[src/rtl/seq_detector_mealy_param.sv]
// Parametrised Mealy serial-pattern detector with runtime pattern load, overlap mode and saturating match counter.
// Optional: define SEQ_DET_MASK_EN to add a per-bit don't-care mask (pattern_mask_in / mask_q).
module seq_detector_mealy_param #(
    parameter int               PAT_W   = 3,
    parameter logic [PAT_W-1:0] PATTERN = 3'b101,
    parameter int               CNT_W   = 8
) (
    input  logic             clk,
    input  logic             reset,
    input  logic             in,
    input  logic             in_valid,
    input  logic             overlap_en,
    input  logic             pattern_ld,
    input  logic [PAT_W-1:0] pattern_in,
`ifdef SEQ_DET_MASK_EN
    input  logic [PAT_W-1:0] pattern_mask_in,
`endif
    input  logic             count_clr,
    output logic             out,
    output logic [CNT_W-1:0] match_count,
    output logic             count_sat
);

    localparam int               FILL_W   = $clog2(PAT_W);
    localparam logic [FILL_W-1:0] FILL_MAX = FILL_W'(PAT_W - 1);

    logic [PAT_W-1:0]  pat_q;
    logic [PAT_W-2:0]  hist_q;
    logic [FILL_W-1:0] fill_q;
    logic [PAT_W-1:0]  window;
    logic              pat_eq;
    logic              hit;
`ifdef SEQ_DET_MASK_EN
    logic [PAT_W-1:0]  mask_q;
`endif

    // Candidate word: stored history plus the bit arriving this cycle.
    always_comb begin
        window = {hist_q, in};
`ifdef SEQ_DET_MASK_EN
        pat_eq = (((window ^ pat_q) & mask_q) == {PAT_W{1'b0}});
`else
        pat_eq = (window == pat_q);
`endif
        hit = in_valid & ~pattern_ld & ~reset & (fill_q == FILL_MAX) & pat_eq;
    end

    assign out       = hit;
    assign count_sat = &match_count;

    // Pattern, history, fill level and match counter state.
    always_ff @(posedge clk) begin
        if (reset) begin
            pat_q       <= PATTERN;
            hist_q      <= {(PAT_W-1){1'b0}};
            fill_q      <= {FILL_W{1'b0}};
            match_count <= {CNT_W{1'b0}};
`ifdef SEQ_DET_MASK_EN
            mask_q      <= {PAT_W{1'b1}};
`endif
        end else begin
            if (pattern_ld) begin
                pat_q  <= pattern_in;
                hist_q <= {(PAT_W-1){1'b0}};
                fill_q <= {FILL_W{1'b0}};
`ifdef SEQ_DET_MASK_EN
                mask_q <= pattern_mask_in;
`endif
            end else if (in_valid) begin
                // Non-overlapping mode restarts from an empty history after a match.
                if (hit && !overlap_en) begin
                    hist_q <= {(PAT_W-1){1'b0}};
                    fill_q <= {FILL_W{1'b0}};
                end else begin
                    hist_q <= window[PAT_W-2:0];
                    if (fill_q != FILL_MAX) begin
                        fill_q <= fill_q + FILL_W'(1);
                    end else begin
                        fill_q <= fill_q;
                    end
                end
            end else begin
                hist_q <= hist_q;
                fill_q <= fill_q;
            end

            if (count_clr) begin
                match_count <= hit ? CNT_W'(1) : {CNT_W{1'b0}};
            end else if (hit && !count_sat) begin
                match_count <= match_count + CNT_W'(1);
            end else begin
                match_count <= match_count;
            end
        end
    end

endmodule

[config.mk]
export PLATFORM = asap7
export DESIGN_NAME = seq_detector_mealy_param
export DESIGN_NICKNAME = d
export VERILOG_FILES = /design/src/rtl/seq_detector_mealy_param.sv
export SDC_FILE = /design/constraint.sdc
export NUM_CORES = 1
export LEC_CHECK = 0
export BUFFER_PORTS_ARGS = -buffer_cell BUFx2_ASAP7_75t_R
export CELL_PAD_IN_SITES_DETAIL_PLACEMENT = 0
export CELL_PAD_IN_SITES_GLOBAL_PLACEMENT = 1
export CORE_MARGIN = 0.75
export CORE_UTILIZATION = 46
export CORNER = BC
export DETAILED_ROUTE_END_ITERATION = 8
export GPL_TIMING_DRIVEN = 0
export PLACE_DENSITY = 0.87
export SLEW_MARGIN = 30
export SYNTH_ARGS = -nofsm -noshare
export SYNTH_HDL_FRONTEND = slang
export SYNTH_SLANG_ARGS = --single-unit
[constraint.sdc]
# times in ps, capacitances in fF
create_clock -name clk -period 320 [get_ports clk]
set_input_delay 0 -clock clk [delete_from_list [all_inputs] [get_ports clk]]
set_output_delay 0 -clock clk [all_outputs]
set_load 1 [all_outputs]
Word level (Yosys, flattened, before mapping)
Index checks and enable logic that the tools add are counted.

storage, ports and cells
  register bits = 15
  latch bits = 0
  memory bits (writable) = 0
  ROM bits = 0
  input port bits = 10
  output and inout port bits = 10
  word-level logic and storage cells = 30
  memories = 0

operators by class
  add/subtract/negate cells = 2
  multipliers = 0
  divide/modulo/power cells = 0
  magnitude comparators = 0
  equality and inequality tests = 3
  shift operators = 0
  muxes and demuxes = 6
  bitwise gates (word level) = 6
  reductions and logical operators = 9

operator list
  operator                                      number
  two-way mux 8 bit                             2
  adder 8 x 1 -> 8 bit (second input constant)  1
  AND reduction 8 bit                           1
  two-way mux 2 bit                             3
  AND 1 bit                                     4
  nonzero test 2 bit                            2
  == test 3 bit                                 1
  adder 2 x 1 -> 2 bit (second input constant)  1
  == test 2 bit (second input constant)         1
  logical AND 1 bit                             2
  zero test 1 bit                               2
  != test 2 bit (second input constant)         1
  NOT 1 bit                                     2
  AND reduction 2 bit                           1
  OR reduction 2 bit                            1
  two-way mux 1 bit                             1

Depth between registers and ports, before layout
Gate-level depths: netlist (run 1).

  depth after elaboration = 8
  mapped depth = 6
  mapped depth without buffers = 4

Worst setup path after synthesis (run 1)
OpenSTA, ideal clock, no wires.

  path kind = register to register
  from = register pat_q[0]
  to = register match_count[7]
  library setup time = 15.1 ps
  arrival time = 161.2 ps
  required time = 304.9 ps
  path slack = 143.7 ps
  cell stages (with the launch flop) = 5
  path buffers = 0
  period minus slack after synthesis = 176.3 ps
  cell sequence = DFFHQNx1 XOR2x2 AND5x2 AND5x1 OA21x2

between the ends
  longest elaborated chain between the ends = 4

RTL lines
  element                       line  text
  start: declaration            27    logic [PAT_W-1:0] pat_q;
  start signal: assignment      63    pat_q <= pattern_in;
  == test 3 bit                 43    pat_eq = (window == pat_q);
  AND 1 bit                     45    hit = in_valid & ~pattern_ld & ~reset & (fill_q == FILL_MAX) & pat_eq;
  logical AND 1 bit             89    end else if (hit && !count_sat) begin
  nonzero test 2 bit (no line)  n/a
  end signal: assignment        88    match_count <= hit ? CNT_W'(1) : {CNT_W{1'b0}};
  end signal: assignment        90    match_count <= match_count + CNT_W'(1);
  end signal: assignment        92    match_count <= match_count;
  end: declaration              20    output logic [CNT_W-1:0] match_count,

Every way passes these cells.
A chain may end at the register's enable or synchronous reset.

Worst setup path in the final report (run 1)
  from = register pat_q[0]
  to = register hist_q[0]

between the ends
  longest elaborated chain between the ends = 4

RTL lines
  element                 line  text
  == test 3 bit           43
  AND 1 bit               45
  logical AND 1 bit       71    if (hit && !overlap_en) begin
  two-way mux 2 bit       71
  end signal: assignment  55    hist_q <= {(PAT_W-1){1'b0}};
  end signal: assignment  72    hist_q <= {(PAT_W-1){1'b0}};
  end signal: assignment  75    hist_q <= window[PAT_W-2:0];
  end: declaration        28    logic [PAT_W-2:0] hist_q;

Every way passes these cells.

==> results.md, run 1 <==
- Die H: 6.91 um
- DIE AREA: 47.8 um2
- Fmax: 5320 MHz
- Overflow after GRT: 0
- Vias in the first global route: 1051
- TritonCTS clock tree: built
- Area growth syn-to-layout: 26.7%
- Worst EP required: 355 ps
- Most common cell in the synthesized netlist: INVx1
- WHS Endpoint: match_count[6]$_SDFFE_PP0P_
- Reg2reg setup slack: 132 ps
- Post-Syn Area per Cell: 0.128 um2
- CP endpoint kind: flop
- Fin util: 0.617
- RSZ-0062 raised after global routing: no
- Endpoints failing hold: 0
- Fin crit period: 188 ps
- Largest cells by area after synthesis: DFFHQNx1 32%, AO31x2 6.9%, INVx1 5.5%, NOR2x1 5.2%, AND3x1 3.9%
- CTS H-tree lvls: 1
- First-pass GRT wire length: 431 um
- Die Width: 6.91 um
- Maximum clock path buffer count: 2
- Leading area contributor after synthesis: DFFHQNx1
- Core area: 27.7 um2
- Leakage power: 10.7 nW
- # setup viols final: 0
- Worst-path cell chain: XNOR2x2 > OR5x1 > OR3x1 > AO32x1 > BUFx2
- Min-delay src: count_clr
- Asr flop ratio synth: 0
- Overall Global Routing Usage: 0.0684
- GP Congestion: 0.464
- Most used DFF post-synth: DFFHQNx1
- Iter 0 DRT Violations: 40
- Dpl ws: 136 ps
- Clock Latency Late Sink: 33 ps
- Worst path slowest cell: DFFHQNx1
- Adder-cell share of the synthesized area: 0
- Main combinational cell family by area after synthesis: simple AND/OR/NAND/NOR gates
- Fin nets: 148
- Smallest hold slack: 0.541 ps
- PostCTS Resize Cnt: 0
- Crit path DAT: 223 ps
- HP Class: in -> reg
- Worst hold stages: 4
- Critical path launch point type: flop
- Root Driver: BUFx2
- Share of layout cells above drive strength 1: 0.453
- Detailed Place HPWL: 186 um
- Xor-xnor portion of the synthesized cell area: 0.0595
- Pwr per Cell Area: 8910 nW/um2
- Largest net degree at the start of global routing: 11
- Antenna Nets Post-Route: 0
- Largest vdd supply drop: 0.00499 V
- Port-buffer cells: 17
- Rows: 19
- DR WL/cell: 1.37 um
- Yosys cell types: 30
- FF-to-FF Start: pat_q[0]$_SDFFE_PP1P_
- DRT Pass-1 Iters: 3
- Final Total Pwr: 0.152 mW
- Synth warnings: 1
- Synth Instances: 105
- Layout Skew: 2.86 ps
- Ant diodes: 0
- Sequential-to-total area share from yosys stat: 0.324
- Yosys reg bits: 15
- Crit path max fanout: 6
- # fillers: 151
- Total Wirelength: 240 um
- Most frequent cells after synthesis: 17 x INVx1, 15 x DFFHQNx1, 8 x NOR2x1, 6 x AND3x1, 6 x AO21x1
- Vias: 1003
- Residual DRC: 0
- Reg2reg path depth: 5
- Synth Cell Area: 13.5 um2
- Actual slew at the worst max-slew pin: 48.1 ps
- Synthesized Nets: 115
- Worst stage delay on the critical path: 49 ps
- Slew headroom: 0.850
- IO Count: 20
- Setup CP Type: reg -> reg
- Slew Viols, Final: 0
- Setup WS post-layout: 132 ps
- Status: finished, final reports clean
- Vias/cell: 5.73
- Simple-gate portion of the synthesized area: 0.338
- Setup Total Neg Slack: 0 ps
- TritonCTS buffer count: 3
- Post-synthesis compound-gate area fraction: 0.183
- Max_cap viols: 0
- # clock sinks: 15
- Post-synth top area share: 0.324
- Fin crit share: 0.587
- Starting Density: 0.487
- RR Endpoint: hist_q[0]$_SDFFE_PP0P_
- Worst-path clk slew: 22 ps
## worst max-delay path, delay by kind of cell (launching register included)
| kind | cells | cell delay (ps) |
|---|---|---|
| flops | 1 | 49 |
| compound gates | 1 | 23 |
| xor+xnor | 1 | 28 |
| buf+inv | 1 | 13 |
| simple gates | 2 | 75 |
## power breakdown
part	internal [mW]	switching, mW	total [mW]
clock	0.0337	0.0248	0.0585
sequential	0.0716	0.00151	0.0732
combinational	0.0110	0.00956	0.0206
total	0.116	0.0359	0.152
## how the worst max path moves through the flow
stage	startpoint	to	slack, ps	cells after the start
floorplan	pat_q[0]$_SDFFE_PP1P_	match_count[7]$_SDFFE_PP0P_	144	4
global placement	pat_q[0]$_SDFFE_PP1P_	match_count[2]$_SDFFE_PP0P_	138	4
detailed placement	pat_q[0]$_SDFFE_PP1P_	match_count[7]$_SDFFE_PP0P_	136	4
CTS	pat_q[0]$_SDFFE_PP1P_	hist_q[0]$_SDFFE_PP0P_	133	5
global route	pat_q[0]$_SDFFE_PP1P_	hist_q[0]$_SDFFE_PP0P_	126	5
finish	pat_q[0]$_SDFFE_PP1P_	hist_q[0]$_SDFFE_PP0P_	132	5
## state kept, by name (all words and copies together) (netlist names)
register / count
fill_q: 2
hist_q: 2
pat_q: 3
match_count: 8
## repair_timing
action	in CTS	in global routing
setup buffers	0	0
endpoints found under the setup margin	0	0
hold buffers	11	0
endpoints found under the hold margin	6	0
## per-stage QoR
stage	cell area, um2	std cells
after global routing	17.1	175
after detailed placement	15.8	160
after floorplan	13.5	105
after CTS	17.1	175
after global placement	15.8	160
final	17.1	175
## layout make-up
class	count	area, um2	share of cell area
Sequential cell	15	4.37	0.256
Clock buffer	4	0.452	0.0265
Multi-Input combinational cell	68	7.83	0.458
Inverter	17	0.744	0.0435
Timing Repair Buffer	28	2.04	0.119
Buffer	5	0.539	0.0316
Tap cell	38	1.11	0.0648
## kinds of logic after synthesis
| kind of cell | after synthesis |
|---|---|
| and+or+nand+nor | 44 |
| buffers and inverters | 22 |
| AOI/OAI and AO/OA | 19 |
| DFF | 15 |
| xor gates and xnor gates | 5 |
## metal layers
layer	up-vias	wire length, um	track usage
M1	427	-	-
M2	514	98	0.152
M3	52	114	0.133
M4	10	20	0.0259
M5	0	7	0.0232
M6	0	0	0
M7	-	0	0
## cells in the final DEF (no fill, tap or decap), types with 2 or more instances in the layout
cell type  synthesis  routed
AO32x1             2       2
OR5x1              3       3
NOR2x1             8       8
BUFx3              2       2
AND3x1             6       6
AO21x2             2       2
BUFx6f             2       2
OA211x2            2       2
AND2x2             4       4
BUFx2              1      32
AND4x1             2       2
OR4x1              2       2
AO31x2             4       4
OR3x1              4       4
AND5x1             3       3
DFFHQNx1          15      15
XNOR2x2            3       3
AO21x1             6       6
OR2x2              2       2
INVx1             17      17
XOR2x2             2       2
NAND2x1            5       5
No activity file was read; power rests on OpenSTA's default activity.
==> run 2: changes to the inputs <==
ABC_AREA = 1   (was not set)
CORE_UTILIZATION = 38   (was 46)
PLACE_DENSITY = 0.77   (was 0.87)
clock period = 161 ps   (was 320 ps; I/O delays follow)
==> results.md, run 2 <==
- Status: finished, violations left
- Failing checks: setup timing
- M3 WL: 104 um (-8.8%)
- Overflow after GRT: 0 (unchanged)
- Footprint of the multi-input gates: 7.71 um2 (-1.5%)
- # fillers: 183 (+21%)
- M2 WL: 89 um (-9.2%)
- Combinational Power Share: 0.190 (+0.055)
- Synth Cell Area: 13.1 um2 (-2.6%)
- Post-synth top area share: 0.333 (+0.00864)
- Actual slew at the worst max-slew pin: 44.4 ps (-3.67 ps)
- Setup CP Type: reg -> out
- Synth Instances: 102 (-2.9%)
- RR Endpoint: fill_q[0]$_SDFFE_PP0P_
- Clock Latency Late Sink: 32 ps (about the same)
- Fin crit period: 164 ps
- Final Total Pwr: 0.279 mW (+83%)
- Share of layout cells above drive strength 1: 0.483 (+0.0309)
- DRT Pass-1 Iters: 2 (-1)
- Largest cells by area after synthesis: DFFHQNx1 33%, AOI21x1 15%, NOR2x1 6.7%, AO21x1 5.3%, INVx1 5.3%
- Post-Syn Area per Cell: 0.129 um2 (+0.28%)
- Crit path DAT: 164 ps (-59 ps)
- Worst EP required: 161 ps (-194 ps)
- Pwr per Cell Area: 15300 nW/um2 (+72%)
- HP Class: in -> reg
- Placed cells: 161 (+0.63%)
- Fmax: 6090 MHz
- Asr flop ratio synth: 0 (unchanged)
- FF-to-FF Start: hist_q[0]$_SDFFE_PP0P_
- Sequential fraction of design power: 0.523 (+0.043)
- Slew Viols, Final: 0 (unchanged)
- Synthesized Nets: 112 (-2.6%)
- Dpl ws: -16.6 ps (-152 ps)
- Commonest cells after routing, fill and taps aside: 38 x BUFx2, 17 x AOI21x1, 16 x INVx1
- Biggest register: match_count
- Most frequent cells after synthesis: 17 x AOI21x1, 16 x INVx1, 15 x DFFHQNx1, 10 x NOR2x1, 8 x AO21x1
- Most used DFF post-synth: DFFHQNx1
- CTS H-tree lvls: 1 (unchanged)
- Area growth syn-to-layout: 38.2%
- Max reg flops: 8 (unchanged)
- Pint: 0.204 mW (+75%)
- Layout Skew: 2.35 ps (-0.509 ps)
- Core area: 33.1 um2 (+19%)
- Worst-path clk slew: 20 ps (-2 ps)
- Crit path max fanout: 5 (-1)
- Reg2reg setup slack: -2 ps (-134 ps)
- Smallest hold slack: 2.20 ps (+1.66 ps)
- Fin crit share: 1.02
- Starting Density: 0.397 (-0.0895)
- Ant diodes: 0 (unchanged)
- Overall Global Routing Usage: 0.0556 (-0.0127)
- Die Width: 7.38 um (+6.7%)
- Detailed Place HPWL: 162 um (-13%)
- Synth warnings: 1 (unchanged)
- Biggest regs: match_count x8, pat_q x3
- FF+latch area: 4.37 um2 (unchanged)
- # setup viols final: 8 (+8)
- Vias/cell: 5.07 (-11%)
- Worst setup startpoint: hist_q[0]$_SDFFE_PP0P_
- Reg2reg path depth: 7 (+2)
- CP endpoint kind: primary output
- Leading area contributor after synthesis: DFFHQNx1
- WL M4: 12 um (-40%)
- Largest vdd supply drop: 0.00754 V (+51%)
- Total Wirelength: 215 um (-10%)
- Root Driver: BUFx2
- Leakage power: 11.0 nW (+2.8%)
- GP Congestion: 0.488 (+5.3%)
- Largest net degree at the start of global routing: 9 (-2)
- Yosys cell types: 21 (-30%)
- Most common cell in the synthesized netlist: AOI21x1
- Iter 0 DRT Violations: 15 (-63%)
- Rows: 21 (+2)
- IO Count: 20 (unchanged)
- Die H: 7.38 um (+6.7%)
- Fin nets: 162 (+9.5%)
- Sw Ratio: 0.268 (+0.0322)
- Most common cell after layout, fill and taps aside: BUFx2
- Vias in the first global route: 954 (-9.2%)
- # clock sinks: 15 (unchanged)
- Critical path launch point type: flop
- Yosys reg bits: 15 (unchanged)
- Non-filler instance count after layout: 193 (+10%)
- Max_cap viols: 0 (unchanged)
- Residual DRC: 0 (unchanged)
- P_sw: 0.0746 mW (+110%)
- DR WL/cell: 1.11 um (-19%)
- DIE AREA: 54.4 um2 (+14%)
- Setup WS post-layout: -3.33 ps (-136 ps)
- Antenna Nets Post-Route: 0 (unchanged)
- Maximum clock path buffer count: 2 (unchanged)
- TritonCTS clock tree: built
- First-pass GRT wire length: 365 um (-15%)
- Port-buffer cells: 17 (unchanged)
- Clock network power share: 0.286 (-0.098)
- TritonCTS buffer count: 3 (unchanged)
- Slew headroom: 0.861 (+0.0115)
- Sequential-to-total area share from yosys stat: 0.333 (+0.00864)
- CP endpoint: out
- Vias: 979 (-2.4%)
- RSZ-0062 raised after global routing: yes
- Endpoints failing hold: 0 (unchanged)
run 2: cell types whose count changed in the layout (fill, tap and decap cells not counted), moves of 3 or more:
cell	before	now
BUFx2	32	38
OR5x1	3	0
OAI21x1	1	4
BUFx3	2	11
AND3x1	6	1
OR3x1	4	0
NOR2x2	0	5
NAND2x2	0	3
AND5x1	3	0
AOI21x1	1	17
AO31x2	4	0
run 2: cell type report:
| cell class | count | share of cell area |
|---|---|---|
| tap | 42 | 0.0675 |
| inverter | 18 | 0.0450 |
| timing repair buffer | 45 | 0.190 |
| multi-input combinational | 67 | 0.425 |
| sequential | 15 | 0.241 |
| clock buffer | 4 | 0.0161 |
| buffer | 2 | 0.0161 |
run 2: power groups by stage:
stage	Sequential (mW)	Combinational [mW]	Clock (mW)
after floorplan	0.151	0.0315	0
after global placement	0.151	0.0387	0
after detailed placement	0.152	0.0390	0
after CTS	0.146	0.0508	0.0803
after global routing	0.146	0.0554	0.0844
final	0.146	0.0530	0.0798
run 2: layer usage:
| metal | track usage | up-vias | part of all wire |
|---|---|---|---|
| M1 | - | 420 | - |
| M2 | 0.114 | 512 | 0.41 |
| M3 | 0.112 | 34 | 0.48 |
| M4 | 0.0209 | 13 | 0.056 |
| M5 | 0.0253 | 0 | 0.042 |
| M6 | 0 | 0 | 0 |
| M7 | 0 | - | 0 |
run 2: kinds of logic after synthesis:
group	share of synthesized area
buffers and inverters	0.0844
AND/OR/NAND/NOR	0.286
AO/OA/AOI/OAI	0.260
XOR/XNOR	0.0366
flip-flops	0.333
run 2: through the flow:
step / TNS [ps] / util / area [um2]
2_1_floorplan: -35.0 / - / 13.1
3_3_place_gp: -90.4 / 0.472 / 15.6
3_5_place_dp: -97.9 / 0.472 / 15.6
4_1_cts: -46.0 / 0.539 / 17.8
5_1_grt: -75.5 / 0.549 / 18.2
6_report: -14.0 / 0.549 / 18.2
run 2: worst min-delay path by stage:
stage	end	cells after the start	startpoint	slack [ps]
2_1_floorplan	hist_q[0]$_SDFFE_PP0P_	1	in_valid	-4
3_3_place_gp	match_count[0]$_SDFFE_PP0P_	2	reset	8
3_5_place_dp	match_count[0]$_SDFFE_PP0P_	2	reset	9
4_1_cts	pat_q[2]$_SDFFE_PP1P_	4	pattern_ld	1
5_1_grt	fill_q[0]$_SDFFE_PP0P_	4	in_valid	2
6_report	fill_q[0]$_SDFFE_PP0P_	4	in_valid	2
run 2: critical path, cell delays in order, from the launching register on:
cell,delay (ps)
DFFHQNx1,45
XOR2x2,31
NOR3x2,13
NAND2x2,17
INVx2,10
BUFx3,14
run 2: timing repair:
item	4_1_cts	5_1_grt
setup buffers	6	3
setup endpoints to repair	9	10
pin swaps	8	7
cloned	0	0
hold buffers	19	0
resized for setup	1	2
hold endpoints to repair	9	0
==> run 3: changes to the inputs <==
CORE_UTILIZATION = 46   (was 38)
PLACE_DENSITY = 0.87   (was 0.77)
clock period = 200 ps   (was 161 ps; I/O delays follow)
==> results.md, run 3 (synthesis gave the netlist of run 2 again) <==
- Max_cap viols: 0 (unchanged)
- Endpoints failing hold: 0 (unchanged)
- Final instance area: 17.2 um2 (-5.5%)
- Smallest hold slack: 1.48 ps (-0.718 ps)
- Port-buffer cells: 17 (unchanged)
- Worst EP required: 228 ps (+67 ps)
- Post-placement cell area: 15.5 um2 (-0.75%)
- Reg2reg setup slack: 24 ps (+26 ps)
- M2 WL: 87 um (-2.2%)
- # fillers: 148 (-19%)
- Final Total Pwr: 0.222 mW (-20%)
- Slew Viols, Final: 0 (unchanged)
- RR Endpoint: match_count[0]$_SDFFE_PP0P_
- Setup CP Type: reg -> reg
- Fin util: 0.632 (+0.0832)
- Rows: 19 (-9.5%)
- Starting Density: 0.484 (+0.0866)
- Overall Global Routing Usage: 0.0612 (+0.00554)
- Crit path DAT: 203 ps (+39 ps)
- Fin nets: 153 (-5.6%)
- Vias in the first global route: 966 (+1.3%)
- Sequential fraction of design power: 0.530 (+0.007)
- GP Congestion: 0.506 (+3.7%)
- CP endpoint: match_count[0]$_SDFFE_PP0P_
- First-pass GRT wire length: 377 um (+3.3%)
- Placed cells: 157 (-2.5%)
- Largest vdd supply drop: 0.00517 V (-31%)
- CP endpoint kind: flop
- Antenna Nets Post-Route: 0 (unchanged)
- Vias/cell: 5.16 (+1.6%)
- HP Class: in -> reg
- Die Width: 6.84 um (-7.3%)
- Setup Total Neg Slack: 0 ps (+14.0 ps)
- DR WL/cell: 1.13 um (+1.7%)
- TritonCTS buffer count: 3 (unchanged)
- Vias: 928 (-5.2%)
- # setup viols final: 0 (-8)
- Worst-path cell chain: NOR2x2 > AND3x4 > NAND2x2 > NOR2x2 > NOR2x2 > AOI21x1 > AOI21x1 > BUFx2
- Combinational Power Share: 0.178 (-0.012)
- Setup WS post-layout: 24.4 ps (+27.7 ps)
- DIE AREA: 46.8 um2 (-14%)
- Worst-path clk slew: 20 ps (about the same)
- M3 WL: 100 um (-3.8%)
- Hold-fix buffers, CTS: 19 (unchanged)
- Area growth syn-to-layout: 30.6%
- Clock Latency Late Sink: 32 ps (about the same)
- Slew headroom: 0.860 (about the same)
- FF+latch area: 4.37 um2 (unchanged)
- Pwr per Cell Area: 12900 nW/um2 (-16%)
- Layout Skew: 1.72 ps (-0.634 ps)
- Worst path slowest cell: DFFHQNx1
- Worst setup startpoint: match_count[0]$_SDFFE_PP0P_
- Status: finished, final reports clean
- Root Driver: BUFx2
- Reg2reg path depth: 8 (+1)
- TritonCTS clock tree: built
- Biggest regs: match_count x8, pat_q x3
- RSZ-0062 raised after global routing: no
- Setup Buffers After CTS: 0 (-6)
- Detailed Place HPWL: 156 um (-3.3%)
- P_sw: 0.0597 mW (-20%)
- Crit path max fanout: 7 (+2)
- Overflow after GRT: 0 (unchanged)
- Share of layout cells above drive strength 1: 0.444 (-0.0398)
- Fmax: 5690 MHz
- PostCTS Resize Cnt: 0 (-1)
- Clock network power share: 0.292 (+0.006)
- DRT Pass-1 Iters: 3 (+1)
- Dpl ws: 24.4 ps (+41.0 ps)
- Iter 0 DRT Violations: 2 (-13)
- Residual DRC: 0 (unchanged)
- # clock sinks: 15 (unchanged)
- IO Count: 20 (unchanged)
- Maximum clock path buffer count: 2 (unchanged)
- Worst stage delay on the critical path: 50 ps (+5 ps)
- Most common cell after layout, fill and taps aside: BUFx2
- Footprint of the multi-input gates: 7.65 um2 (-0.76%)
- Non-filler instance count after layout: 180 (-6.7%)
- Critical path launch point type: flop
- Largest net degree at the start of global routing: 9 (unchanged)
- Fin crit period: 176 ps
- Leakage power: 9.85 nW (-10%)
- Biggest register: match_count
- Ant diodes: 0 (unchanged)
- CTS H-tree lvls: 1 (unchanged)
- WL M4: 11 um (-8.3%)
- Pint: 0.162 mW (-21%)
- Commonest cells after routing, fill and taps aside: 40 x BUFx2, 17 x AOI21x1, 16 x INVx1
- Top routing layer in use: M5
- Most used cell, CP: NOR2x2
- Total Wirelength: 204 um (-5.1%)
- Max reg flops: 8 (unchanged)
- Actual slew at the worst max-slew pin: 44.7 ps (+0.222 ps)
- Sw Ratio: 0.269 (+0.00122)
- FF-to-FF Start: match_count[0]$_SDFFE_PP0P_
- Die H: 6.84 um (-7.3%)
- Core area: 27.1 um2 (-18%)
- Fin crit share: 0.878
-- run 3: cell types whose count changed in the layout (fill, tap and decap cells not counted) --
cell    before  now
BUFx2       38   40
NOR2x2       5    4
BUFx3       11    0
NOR2x1       9   10
-- run 3: per-layer routing --
layer	GRT usage	vias up
M1	-	402
M2	0.131	484
M3	0.124	31
M4	0.0216	11
M5	0.0214	0
M6	0	0
M7	0	-
-- run 3: worst min path at each step --
stage | from | end | cells after the start
floorplan | in_valid | hist_q[0]$_SDFFE_PP0P_ | 1
global placement | reset | match_count[0]$_SDFFE_PP0P_ | 2
detailed placement | reset | match_count[0]$_SDFFE_PP0P_ | 2
CTS | pattern_ld | pat_q[0]$_SDFFE_PP1P_ | 4
global route | pattern_ld | pat_q[0]$_SDFFE_PP1P_ | 4
finish | pattern_ld | pat_q[0]$_SDFFE_PP1P_ | 4
-- run 3: final cells by class --
type                            count  share of cell area
Buffer                              2              0.0170
Clock buffer                        4              0.0170
Inverter                           18              0.0476
Multi-Input combinational cell     67               0.446
Sequential cell                    15               0.255
Tap cell                           38              0.0646
Timing Repair Buffer               36               0.153
-- run 3: power groups by stage --
stage | combinational, mW | clock, mW | sequential (mW)
floorplan | 0.0253 | 0 | 0.122
global placement | 0.0312 | 0 | 0.122
detailed placement | 0.0315 | 0 | 0.122
CTS | 0.0392 | 0.0654 | 0.117
global route | 0.0413 | 0.0695 | 0.118
finish | 0.0395 | 0.0648 | 0.117
-- run 3: critical path, delay by kind of cell, from the launching register on --
kind,cells,cell delay [ps]
flip-flops,1,50
buffers and inverters,1,14
AND/OR/NAND/NOR,5,84
AO/OA/AOI/OAI,2,19
